### config.mk
export PLATFORM = asap7
export DESIGN_NAME = onehot_decoder_pipe
export DESIGN_NICKNAME = d
export VERILOG_FILES = /design/src/rtl/onehot_decoder_pkg.sv /design/src/rtl/onehot_decode_core.sv /design/src/rtl/onehot_decoder_pipe.sv
export SDC_FILE = /design/constraint.sdc
export NUM_CORES = 1
export LEC_CHECK = 0
export ABC_AREA = 0
export BUFFER_PORTS_ARGS = -buffer_cell BUFx3_ASAP7_75t_R
export CAP_MARGIN = 10
export CORE_MARGIN = 1
export CORE_UTILIZATION = 55
export CORNER = BC
export DETAILED_ROUTE_END_ITERATION = 10
export PLACE_DENSITY = 0.77
export SLEW_MARGIN = 20
export SYNTH_ARGS = -nofsm -noshare
export SYNTH_HDL_FRONTEND = slang
export SYNTH_SLANG_ARGS = --single-unit
### constraint.sdc
# times in ps, capacitances in fF
create_clock -name clk -period 260 [get_ports clk]
set_input_delay 39 -clock clk [delete_from_list [all_inputs] [get_ports clk]]
set_output_delay 39 -clock clk [all_outputs]
set_load 10 [all_outputs]
### src/rtl/onehot_decoder_pkg.sv
// Shared types for the registered one-hot decoder.
//   dec_mode_e   : per-beat decode mode carried on in_mode
//   skid_state_e : occupancy of the 2-entry output skid buffer
package onehot_decoder_pkg;

  typedef enum logic [1:0] {
    DEC_ONEHOT = 2'b00,  // result = D(idx)
    DEC_THERMO = 2'b01,  // result = bits [b:0] set
    DEC_ACCUM  = 2'b10,  // acc |= D(idx), result = new acc
    DEC_ACCLR  = 2'b11   // acc  = D(idx), result = D(idx)
  } dec_mode_e;

  typedef enum logic [1:0] {
    SKID_EMPTY = 2'd0,
    SKID_ONE   = 2'd1,
    SKID_TWO   = 2'd2
  } skid_state_e;

endpackage

### src/rtl/onehot_decode_core.sv
// Combinational index decoder.
//   idx    in  IN_W     index to decode
//   onehot out 2**IN_W  single bit b set (all-zeros for idx 0 when ZERO_IS_NONE)
//   thermo out 2**IN_W  bits [b:0] set (all-zeros for idx 0 when ZERO_IS_NONE)
// With ZERO_IS_NONE the bit position is b = idx-1, otherwise b = idx.
module onehot_decode_core #(
  parameter int IN_W         = 5,
  parameter bit ZERO_IS_NONE = 1'b1
) (
  input  logic [IN_W-1:0]      idx,
  output logic [2**IN_W-1:0]   onehot,
  output logic [2**IN_W-1:0]   thermo
);

  localparam int OUT_W = 2**IN_W;

  // NOTE: every variable written in always_comb gets a default first, so no
  // path through the block can leave it unassigned and infer a latch.
  always_comb begin
    onehot = '0;
    for (int i = 0; i < OUT_W; i++) begin
      if (ZERO_IS_NONE) onehot[i] = (int'(idx) == i + 1);
      else              onehot[i] = (int'(idx) == i);
    end
  end

  // Filling every bit below the set bit gives the thermometer code; the
  // explicit zero test keeps the "no bit set" case from wrapping to all-ones.
  assign thermo = (onehot == '0) ? '0 : (onehot | (onehot - OUT_W'(1)));

endmodule

### src/rtl/onehot_decoder_pipe.sv
// Registered index decoder with one-hot / thermometer / OR-accumulate modes
// and a valid/ready output stream behind a 2-entry skid buffer.
//   clk        in   1       rising-edge clock
//   rst_n      in   1       asynchronous active-low reset
//   in_valid   in   1       index/mode beat valid
//   in_ready   out  1       beat can be accepted (depends on state only)
//   in_index   in   IN_W    index to decode
//   in_mode    in   2       see dec_mode_e
//   out_valid  out  1       out_data valid
//   out_ready  in   1       consumer takes out_data
//   out_data   out  2**IN_W decoded vector, holds last value after a pop
//   acc_state  out  2**IN_W accumulator contents
module onehot_decoder_pipe
  import onehot_decoder_pkg::*;
#(
  parameter int                 IN_W         = 5,
  parameter bit                 ZERO_IS_NONE = 1'b1,
  parameter logic [2**IN_W-1:0] RESET_OUT    = '0
) (
  input  logic                clk,
  input  logic                rst_n,
  input  logic                in_valid,
  output logic                in_ready,
  input  logic [IN_W-1:0]     in_index,
  input  logic [1:0]          in_mode,
  output logic                out_valid,
  input  logic                out_ready,
  output logic [2**IN_W-1:0]  out_data,
  output logic [2**IN_W-1:0]  acc_state
);

  localparam int OUT_W = 2**IN_W;

  skid_state_e      state_q, state_d;
  logic [OUT_W-1:0] onehot, thermo, result;
  logic [OUT_W-1:0] acc_q, acc_d;
  logic [OUT_W-1:0] out_q, skid_q;
  logic             accept;
  logic             load_out, load_skid, pop_skid;

  onehot_decode_core #(
    .IN_W         (IN_W),
    .ZERO_IS_NONE (ZERO_IS_NONE)
  ) u_core (
    .idx    (in_index),
    .onehot (onehot),
    .thermo (thermo)
  );

  // in_ready comes straight from the state register, so out_ready has no
  // combinational route to it.
  assign in_ready  = (state_q != SKID_TWO);
  assign out_valid = (state_q != SKID_EMPTY);
  assign accept    = in_valid & in_ready;
  assign out_data  = out_q;
  assign acc_state = acc_q;

  // Mode mux: accumulate modes report the post-update accumulator value.
  always_comb begin
    result = onehot;
    acc_d  = acc_q;
    case (dec_mode_e'(in_mode))
      DEC_ONEHOT: result = onehot;
      DEC_THERMO: result = thermo;
      DEC_ACCUM: begin
        acc_d  = acc_q | onehot;
        result = acc_q | onehot;
      end
      DEC_ACCLR: begin
        acc_d  = onehot;
        result = onehot;
      end
      default: result = onehot;
    endcase
  end

  // Skid buffer control. out_q is the head entry, skid_q the second one.
  always_comb begin
    state_d   = state_q;
    load_out  = 1'b0;
    load_skid = 1'b0;
    pop_skid  = 1'b0;
    case (state_q)
      SKID_EMPTY: begin
        if (accept) begin
          load_out = 1'b1;
          state_d  = SKID_ONE;
        end
      end
      SKID_ONE: begin
        if (accept && out_ready) begin
          // Head leaves and the new result takes its place in the same edge.
          load_out = 1'b1;
        end else if (accept) begin
          load_skid = 1'b1;
          state_d   = SKID_TWO;
        end else if (out_ready) begin
          state_d = SKID_EMPTY;
        end
      end
      SKID_TWO: begin
        if (out_ready) begin
          pop_skid = 1'b1;
          state_d  = SKID_ONE;
        end
      end
      default: state_d = SKID_EMPTY;
    endcase
  end

  // NOTE: sequential state is written with <= so every flop samples the
  // values from before the edge, independent of statement order.
  always_ff @(posedge clk or negedge rst_n) begin
    if (!rst_n) state_q <= SKID_EMPTY;
    else        state_q <= state_d;
  end

  // NOTE: skid_q is only read when the state says it is occupied, so its
  // reset is not functionally needed; it is cleared anyway to keep it X-free.
  always_ff @(posedge clk or negedge rst_n) begin
    if (!rst_n) begin
      out_q  <= RESET_OUT;
      skid_q <= '0;
      acc_q  <= RESET_OUT;
    end else begin
      if (load_out)      out_q <= result;
      else if (pop_skid) out_q <= skid_q;
      if (load_skid)     skid_q <= result;
      if (accept)        acc_q <= acc_d;
    end
  end

  // An unknown index on a valid beat is a producer bug; nothing here repairs it.
  a_index_known: assert property (
    @(posedge clk) disable iff (!rst_n) in_valid |-> !$isunknown(in_index)
  );

endmodule

---- After elaboration in Yosys (flattened, before gate mapping) ----
Cells that the tools add are included.
word-level totals
  register bits ........................... 98
  word-level logic and storage cells ...... 77
cells by class
  $add $sub $neg .......................... 1
  eq/ne operators ......................... 41
  mux-type cells .......................... 18
  bitwise gates (word level) .............. 3
  reduce and logical (&&, ||, !) cells .... 10
operator list
  operator                                                               count
  32-bit two-way mux                                                     3
  32-bit one-hot mux with 3 select lines                                 1
  5-bit equality test, second input constant                             16
  32-bit one-hot mux with 2 select lines                                 1
  5-bit by 4-bit equality test with 1-bit output, second input constant  8
  32-bit logical NOT                                                     1
  31-bit by 32-bit OR with 32-bit output                                 1
  32-bit by 31-bit OR with 32-bit output                                 1
  31-bit by 1-bit subtractor with 32-bit output, second input constant   1
  5-bit by 3-bit equality test with 1-bit output, second input constant  4
  5-bit by 2-bit equality test with 1-bit output, second input constant  2
  2-bit two-way mux                                                      5
  2-bit != test, second input constant                                   4
  2-bit equality test, second input constant                             3
  1-bit two-way mux                                                      6
  2-bit one-hot mux with 3 select lines                                  1
  2-bit nonzero test                                                     3
  5-bit by 1-bit equality test with 1-bit output, second input constant  1
  2-bit by 1-bit equality test with 1-bit output, second input constant  2
  2-bit logical NOT                                                      2
  4-bit AND reduction                                                    1
  3-bit != test, second input constant                                   1
  1-bit one-hot mux with 2 select lines                                  1
  2-bit AND reduction                                                    1
  3 further kinds                                                        3

---- Depth between registers and ports, before layout ----
Gate-level depths: netlist (run 1).
  depth after elaboration ................. 6
  gate-level depth with buffers ........... 7

---- By module ----
From an unflattened synthesis (run 1), not the netlist that was laid out.
unflattened totals
  cells, all modules ...................... 580
  area total of the unflattened synthesis .. 83.616 um^2
by module, submodules not included
  module               instances  cells an instance  area an instance (um^2)
  onehot_decoder_pipe  1          483                74.271
  onehot_decode_core   1          97                 9.346

---- Least setup slack after synthesis (run 1) ----
Ideal clock, no wire load.
  path type ............................... register to register
  start point ............................. reg state_q[0]
  end point ............................... reg out_q[17] (netlist: out_data[17])
  library setup time ...................... 14.7 ps
  arrival ................................. 170.8 ps
  required time ........................... 245.3 ps
  slack ................................... 74.4 ps
  stages on the path, launching flop included .. 8
  period minus slack after synthesis ...... 185.6 ps
  path through ............................ DFFASRHQNx1 > BUFx6f > OA211x2 > BUFx6f > AO31x2 > BUFx12f > OAI22x1 > AO211x2
on the way
  word-level cells in the longest chain between the ends .. 6
  elaborated cells between the ends (all ways) .. 12
  those cells by class .................... eq/ne: 3; mux: 5; bitwise: 1; reduce/logical: 3
RTL lines
  element                                                   RTL line                    RTL
  start, declared                                           onehot_decoder_pipe.sv:34   skid_state_e state_q, state_d;
  start signal, assigned                                    onehot_decoder_pipe.sv:115  else state_q <= state_d;
  2-bit != test                                             onehot_decoder_pipe.sv:52   assign in_ready = (state_q != SKID_TWO);
  1-bit bitwise AND                                         onehot_decoder_pipe.sv:54   assign accept = in_valid & in_ready;
  1-bit logical AND                                         onehot_decoder_pipe.sv:91   if (accept && out_ready) begin
  1-bit two-way mux                                         onehot_decoder_pipe.sv:91
  1-bit one-hot mux with 2 select lines                     onehot_decoder_pipe.sv:83   case (state_q)
  32-bit two-way mux or 2-bit nonzero test (tied branches)  --
  end signal, assigned                                      onehot_decoder_pipe.sv:126  if (load_out) out_q <= result;
  end signal, assigned                                      onehot_decoder_pipe.sv:127  else if (pop_skid) out_q <= skid_q;
  end, declared                                             onehot_decoder_pipe.sv:37   logic [OUT_W-1:0] out_q, skid_q;
Parallel ways exist; a longest one is shown, timed or not.
A chain may end at the register's enable or synchronous reset.

---- Worst setup path in the final report (run 1) ----
  start point ............................. reg state_q[0]
  end point ............................... reg acc_q[8] (netlist: acc_state[8])
on the way
  word-level cells in the longest chain between the ends .. 3
RTL lines
  element                               RTL line                    RTL
  2-bit != test                         onehot_decoder_pipe.sv:52
  1-bit bitwise AND                     onehot_decoder_pipe.sv:54
  2-bit AND reduction (no source line)  --
  end signal, assigned                  onehot_decoder_pipe.sv:124  acc_q <= RESET_OUT;
  end signal, assigned                  onehot_decoder_pipe.sv:129  if (accept) acc_q <= acc_d;
  end, declared                         onehot_decoder_pipe.sv:36   logic [OUT_W-1:0] acc_q, acc_d;
No other way between the ends.

==> impl_metrics.py, run 1 <==
metrics = {
    "detailed_routing": {
        "drt_iter0_markers": 306,
        "dr.pass1.iters": 4,
        "antenna_left": 0,
        "wl_per_cell_um": 2.60,
        "drc": 0,
        "avgViaCountPerCell": 8.49,
        "routed_wl_um": 2170,
        "via_count": 7080,
    },
    "synth": {
        "ys_ff_latch": 95,
        "netlist_area_um2": 85.6,
        "synthTopCellsByCount": "95 x DFFASRHQNx1, 81 x INVx1, 52 x AO32x1",
        "ys_types": 42,
        "synth_warnings": 1,
        "synth_cells": 597,
        "synth_top_flop_cell": "DFFASRHQNx1",
        "syn_avg_cell_area_um2": 0.143,
        "yosysTopAreaCell": "DFFASRHQNx1",
        "synth.most_common_cell": "DFFASRHQNx1",
        "ys_top_cells_by_area": "DFFASRHQNx1 42%, AO32x1 7.1%, INVx1 4.1%",
        "synth_top_area_share_pct": 42.1,
        "synthArstFlopShare_pct": 100,
        "yosysSeqAreaShare_pct": 42.1,
    },
    "floorplanning": {
        "num_rows": 45,
        "start_util_pct": 56.7,
        "core_area_um2": 151,
        "die_w_um": 14.5,
        "dieArea_um2": 210,
        "die_y_um": 14.5,
        "ios": 77,
    },
    "sta": {
        "setup_violations": 0,
        "clock_skew_ps": 3.29,
        "slew_headroom_pct": 70.9,
        "hold_viol": 0,
        "finalMaxSlewViolations": 0,
        "layout_min_cycle_time_ps": 236,
        "worst_pin_slew_ps": 93.2,
        "setup-tns-final_ps": 0,
        "rsz0062_at_grt": "no",
        "period_share_pct": 90.9,
        "fmax_mhz": 4230,
    },
    "clock_tree": {
        "clk_latency_ps": 49,
        "clk_path_buf_depth": 2,
        "cts_setup_buffers": 0,
        "cts_tree": "built",
        "cts_inserted_buffers": 9,
        "holdBufCountCts": 1,
        "cts_sinks": 95,
        "path_clk_slew_ps": 20,
        "cts_root_buffer": "BUFx4",
        "cts_resized": 0,
        "htreeDepth": 3,
    },
    "cells_and_area": {
        "multiInputGateArea_um2": 41.1,
        "fin_nets": 750,
        "antenna_cells": 0,
        "ff_latch_area_um2": 36.0,
        "n_fill_cell": 799,
        "fin_area_um2": 97.8,
        "area_growth_syn_to_layout_pct": 14.2,
        "drive_gt1_share_pct": 30.1,
    },
    "min_path": {
        "min_path_type": "input pin to async pin",
    },
    "pwr": {
        "total_power_w": 0.00177,
        "leakage_nw": 46.5,
        "irDropWorstVdd_mv": 5.44,
        "p_per_area_nw_per_um2": 18100,
    },
    "setup_path": {
        "end_kind": "flip-flop",
        "arrival_ps": 272,
        "crit_type": "flip-flop to flip-flop",
        "startpoint": "state_q[0]",
        "r2r_start": "state_q[0]",
        "cp.required_ps": 296,
        "crit_path_max_fanout": 31,
        "reg2reg_slack_ps": 24,
        "cp-start-kind": "flip-flop",
    },
    "outcome": {
        "status": "complete, no violations",
    },
    "job": {
        "max-cap-violations": 0,
    },
    "global_route": {
        "grt_max_degree": 49,
        "grt_pass1_wl_um": 3350,
        "grtUsageTotal_pct": 12.6,
        "grt-ovfl-total": 0,
        "grt_pass1_vias": 6047,
    },
    "place": {
        "hpwl_um": 1570,
        "gp_congestion": 0.640,
        "io_buffer_count": 74,
        "place_area_um2": 95.7,
    },
}
-- placed cells by master (no fill, tap or decap), types with 2 or more instances in the layout --
cell	netlist	routed
AO221x1	23	23
NOR2x1	14	14
BUFx4	0	9
OR2x2	10	10
BUFx12	0	2
BUFx3	8	87
AND3x1	23	23
AO21x2	6	6
AOI221x1	2	2
OA21x2	28	28
INVx1	81	81
BUFx8	0	2
AO32x1	52	52
OA222x2	2	2
TIELOx1	1	2
AOI21x1	10	10
AND2x2	30	30
AO21x1	16	16
OA31x2	4	4
BUFx6f	5	3
OR3x1	12	12
OR4x1	15	15
INVx2	3	3
AND4x1	16	16
OAI21x1	8	8
DFFASRHQNx1	95	95
OA211x2	17	17
AO211x2	8	8
NAND2x1	28	28
TIEHIx1	1	95
BUFx2	40	3
AO31x2	3	3
OAI22x1	17	17
AOI22x1	4	4
OA22x2	2	2
AND5x1	4	4
-- worst paths after layout --
check / to / cells after the start
worst max-delay path: acc_state[8] / 5
worst min-delay path: skid_q[27] / 2
worst max register to register: acc_state[8] / 5
worst min register to register: skid_q[5] / 1
max in group asynchronous: acc_state[8] / 3
min in group clk: state_q[1] / 2
-- cell families (layout without fill, tap and decap cells) --
family	after synthesis	count (layout)	synth area share [%]
simple gates	154	154	16.7
buf+inv	139	191	9.86
xor+xnor	1	1	0.204
compound gates	206	206	31.1
flops	95	95	42.1
other cells	2	97	0.102
-- where the power goes --
| group | switching, W | total [W] | internal (W) |
|---|---|---|---|
| clock | 0.000181 | 0.000361 | 0.000181 |
| combinational | 0.000466 | 0.000748 | 0.000282 |
| sequential | 0.0000857 | 0.000663 | 0.000577 |
| total | 0.000732 | 0.00177 | 0.00104 |
-- worst max-delay path, cell delays in order (launching register included) --
cell	delay [ps]
DFFASRHQNx1	68
INVx2	27
OA211x2	46
NAND2x1	15
BUFx3	31
AO32x1	26
-- registers in the layout, summed over array words and instances, names as in the netlist --
name and cells:
acc_state 31, out_data 31, state_q 2, skid_q 31
-- metal layers --
layer / routed length (um) / vias up / GRT usage [%]
M7: 0 / - / 0
M1: - / 2380 / -
M2: 696 / 3808 / 31.3
M4: 383 / 63 / 3.41
M6: 0 / 0 / 0
M5: 56 / 2 / 3.06
M3: 1040 / 827 / 24.0
-- cell type report --
class,count,area share [%]
inverter,84,3.80
tie,97,4.34
tap,90,2.68
multi-input combinational,361,42.0
clock inverter,1,0.0895
timing repair buffer,91,8.31
sequential,95,36.8
clock buffer,15,1.92
-- metrics by stage --
| stage | setup slack (ps) | utilization (%) | hold WS, ps | instances |
|---|---|---|---|---|
| floorplan | 74.4 | - | 22.1 | 692 |
| global placement | 38.2 | 63.4 | 38.5 | 817 |
| detailed placement | 32.2 | 63.4 | 38.5 | 817 |
| CTS | 29.1 | 64.8 | 2.91 | 834 |
| global route | 21.4 | 64.8 | 2.53 | 834 |
| finish | 23.7 | 64.8 | 2.77 | 834 |
Note: power is estimated with default switching activity, not from simulation.
==> run 2: changes to the inputs <==
clock period = 270 ps   (was 260 ps; I/O delays follow)
==> impl_metrics.py, run 2 (synthesis results as in run 1) <==
metrics = {
    "outcome": {
        "status": "complete, no violations",
    },
    "clock_tree": {
        "cts_inserted_buffers": 9,
        "clk_path_buf_depth": 2,
        "cts_setup_buffers": 0,
        "cts_sinks": 95,
        "clk_latency_ps": 51,
        "cts_tree": "built",
        "cts_resized": 0,
        "holdBufCountCts": 1,
        "path_clk_slew_ps": 23,
        "htreeDepth": 3,
        "cts_root_buffer": "BUFx4",
    },
    "job": {
        "max-cap-violations": 0,
    },
    "floorplanning": {
        "start_util_pct": 56.7,
        "num_rows": 45,
        "die_w_um": 14.5,
        "dieArea_um2": 210,
        "die_y_um": 14.5,
        "core_area_um2": 151,
        "ios": 77,
    },
    "detailed_routing": {
        "antenna_left": 0,
        "wl_per_cell_um": 2.55,
        "routed_wl_um": 2130,
        "drc": 0,
        "dr.pass1.iters": 4,
        "drt_iter0_markers": 270,
        "via_count": 6950,
        "avgViaCountPerCell": 8.34,
    },
    "sta": {
        "clock_skew_ps": 3.68,
        "rsz0062_at_grt": "no",
        "finalMaxSlewViolations": 0,
        "period_share_pct": 95.2,
        "hold_viol": 0,
        "hold_slack_ps": 6.03,
        "setup_violations": 0,
        "fmax_mhz": 3890,
        "layout_min_cycle_time_ps": 257,
        "setup-tns-final_ps": 0,
        "slew_headroom_pct": 65.9,
        "worst_pin_slew_ps": 109,
    },
    "cells_and_area": {
        "area_growth_syn_to_layout_pct": 13.8,
        "fin_nets": 749,
        "final_cell_mix": "95 x DFFASRHQNx1, 95 x TIEHIx1, 87 x BUFx3, 81 x INVx1, 52 x AO32x1",
        "drive_gt1_share_pct": 30.0,
        "antenna_cells": 0,
        "final_core_util_pct": 64.6,
        "n_fill_cell": 791,
        "final_cells": 833,
    },
    "setup_path": {
        "worst-path-buf-inv": 0,
        "cp-start-kind": "flip-flop",
        "cp_top_family": "simple AND/OR/NAND/NOR gates",
        "cp_slowest_cell": "DFFASRHQNx1",
        "crit_path_max_fanout": 20,
        "r2r-end": "skid_q[16]",
        "arrival_ps": 304,
        "cp.required_ps": 317,
        "worstPathCellList": "NAND2x1 -> NOR2x1 -> OA211x2 -> AO221x1",
        "reg2regPathDepth": 4,
        "max_stage_delay_ps": 75,
        "end_kind": "flip-flop",
        "reg2reg_slack_ps": 13,
        "r2r_start": "state_q[1]",
        "crit_type": "flip-flop to flip-flop",
    },
    "pwr": {
        "leakage_nw": 45.9,
        "irDropWorstVdd_mv": 4.20,
        "p_per_area_nw_per_um2": 17100,
    },
    "global_route": {
        "grtUsageTotal_pct": 12.3,
        "grt_pass1_vias": 5884,
        "grt-ovfl-total": 0,
        "grt_pass1_wl_um": 3270,
        "grt_max_degree": 43,
    },
    "min_path": {
        "min_path_type": "input pin to flip-flop",
        "min_path_cells": 2,
        "min_to": "state_q[1]",
        "hp-start": "out_ready",
    },
    "place": {
        "hpwl_um": 1550,
        "place_inst": 816,
        "gp_congestion": 0.615,
        "io_buffer_count": 74,
    },
}
[run 2: cell count changes in the layout (fill, tap and decap cells not counted), sizes merged]
cell,delta
BUF,-7
INV,+5
CKINVDC,+1
[run 2: per-stage QoR]
| stage | power, W | area (um2) | setup slack (ps) |
|---|---|---|---|
| after floorplan | 0.00123 | 89.8 | 84.4 |
| after global placement | 0.00135 | 95.6 | 24.3 |
| after detailed placement | 0.00136 | 95.6 | 20.1 |
| after CTS | 0.00166 | 97.5 | 18.3 |
| after global routing | 0.00171 | 97.5 | 8.16 |
| final | 0.00166 | 97.5 | 13.0 |
[run 2: layer usage]
layer	wire length, um	part of all wire [%]	vias to the layer above	global-route usage, %
M5	60	2.8	0	3.44
M6	0	0	0	0
M2	725	34	3788	31.4
M1	-	-	2378	-
M7	0	0	-	0
M4	330	16	56	2.66
M3	1010	47	728	23.0
[run 2: final cells by class]
type                            count  area, um2  share of cell area (%)
Tie cell                           97       4.24                    4.35
Sequential cell                    95       36.0                    37.0
Tap cell                           90       2.62                    2.69
Inverter                           84       3.72                    3.82
Clock inverter                      7      0.889                   0.913
Timing Repair Buffer               90       7.98                    8.18
Clock buffer                        9      0.919                   0.943
Multi-Input combinational cell    361       41.1                    42.1
[run 2: where the power goes]
part | switching [W] | internal (W) | leakage (nW) | total (W)
registers | 0.0000844 | 0.000556 | 10.3 | 0.000640
clock network | 0.000207 | 0.000101 | 1.21 | 0.000308
logic | 0.000444 | 0.000271 | 34.4 | 0.000715
[run 2: worst max-delay path by stage]
stage / from / to / cells after the start
after detailed placement: state_q[1] / out_data[9] / 4
after global routing: state_q[1] / skid_q[16] / 4
after CTS: state_q[1] / skid_q[23] / 4
after floorplan: state_q[0] / out_data[17] / 7
after global placement: state_q[1] / out_data[9] / 4
final: state_q[1] / skid_q[16] / 4
[run 2: worst reg2reg max path, delay by kind of cell, from the launching register on]
kind	cells	stage delay (ps)
flip-flops	1	75
AND/OR/NAND/NOR	2	98
AO/OA/AOI/OAI	2	81
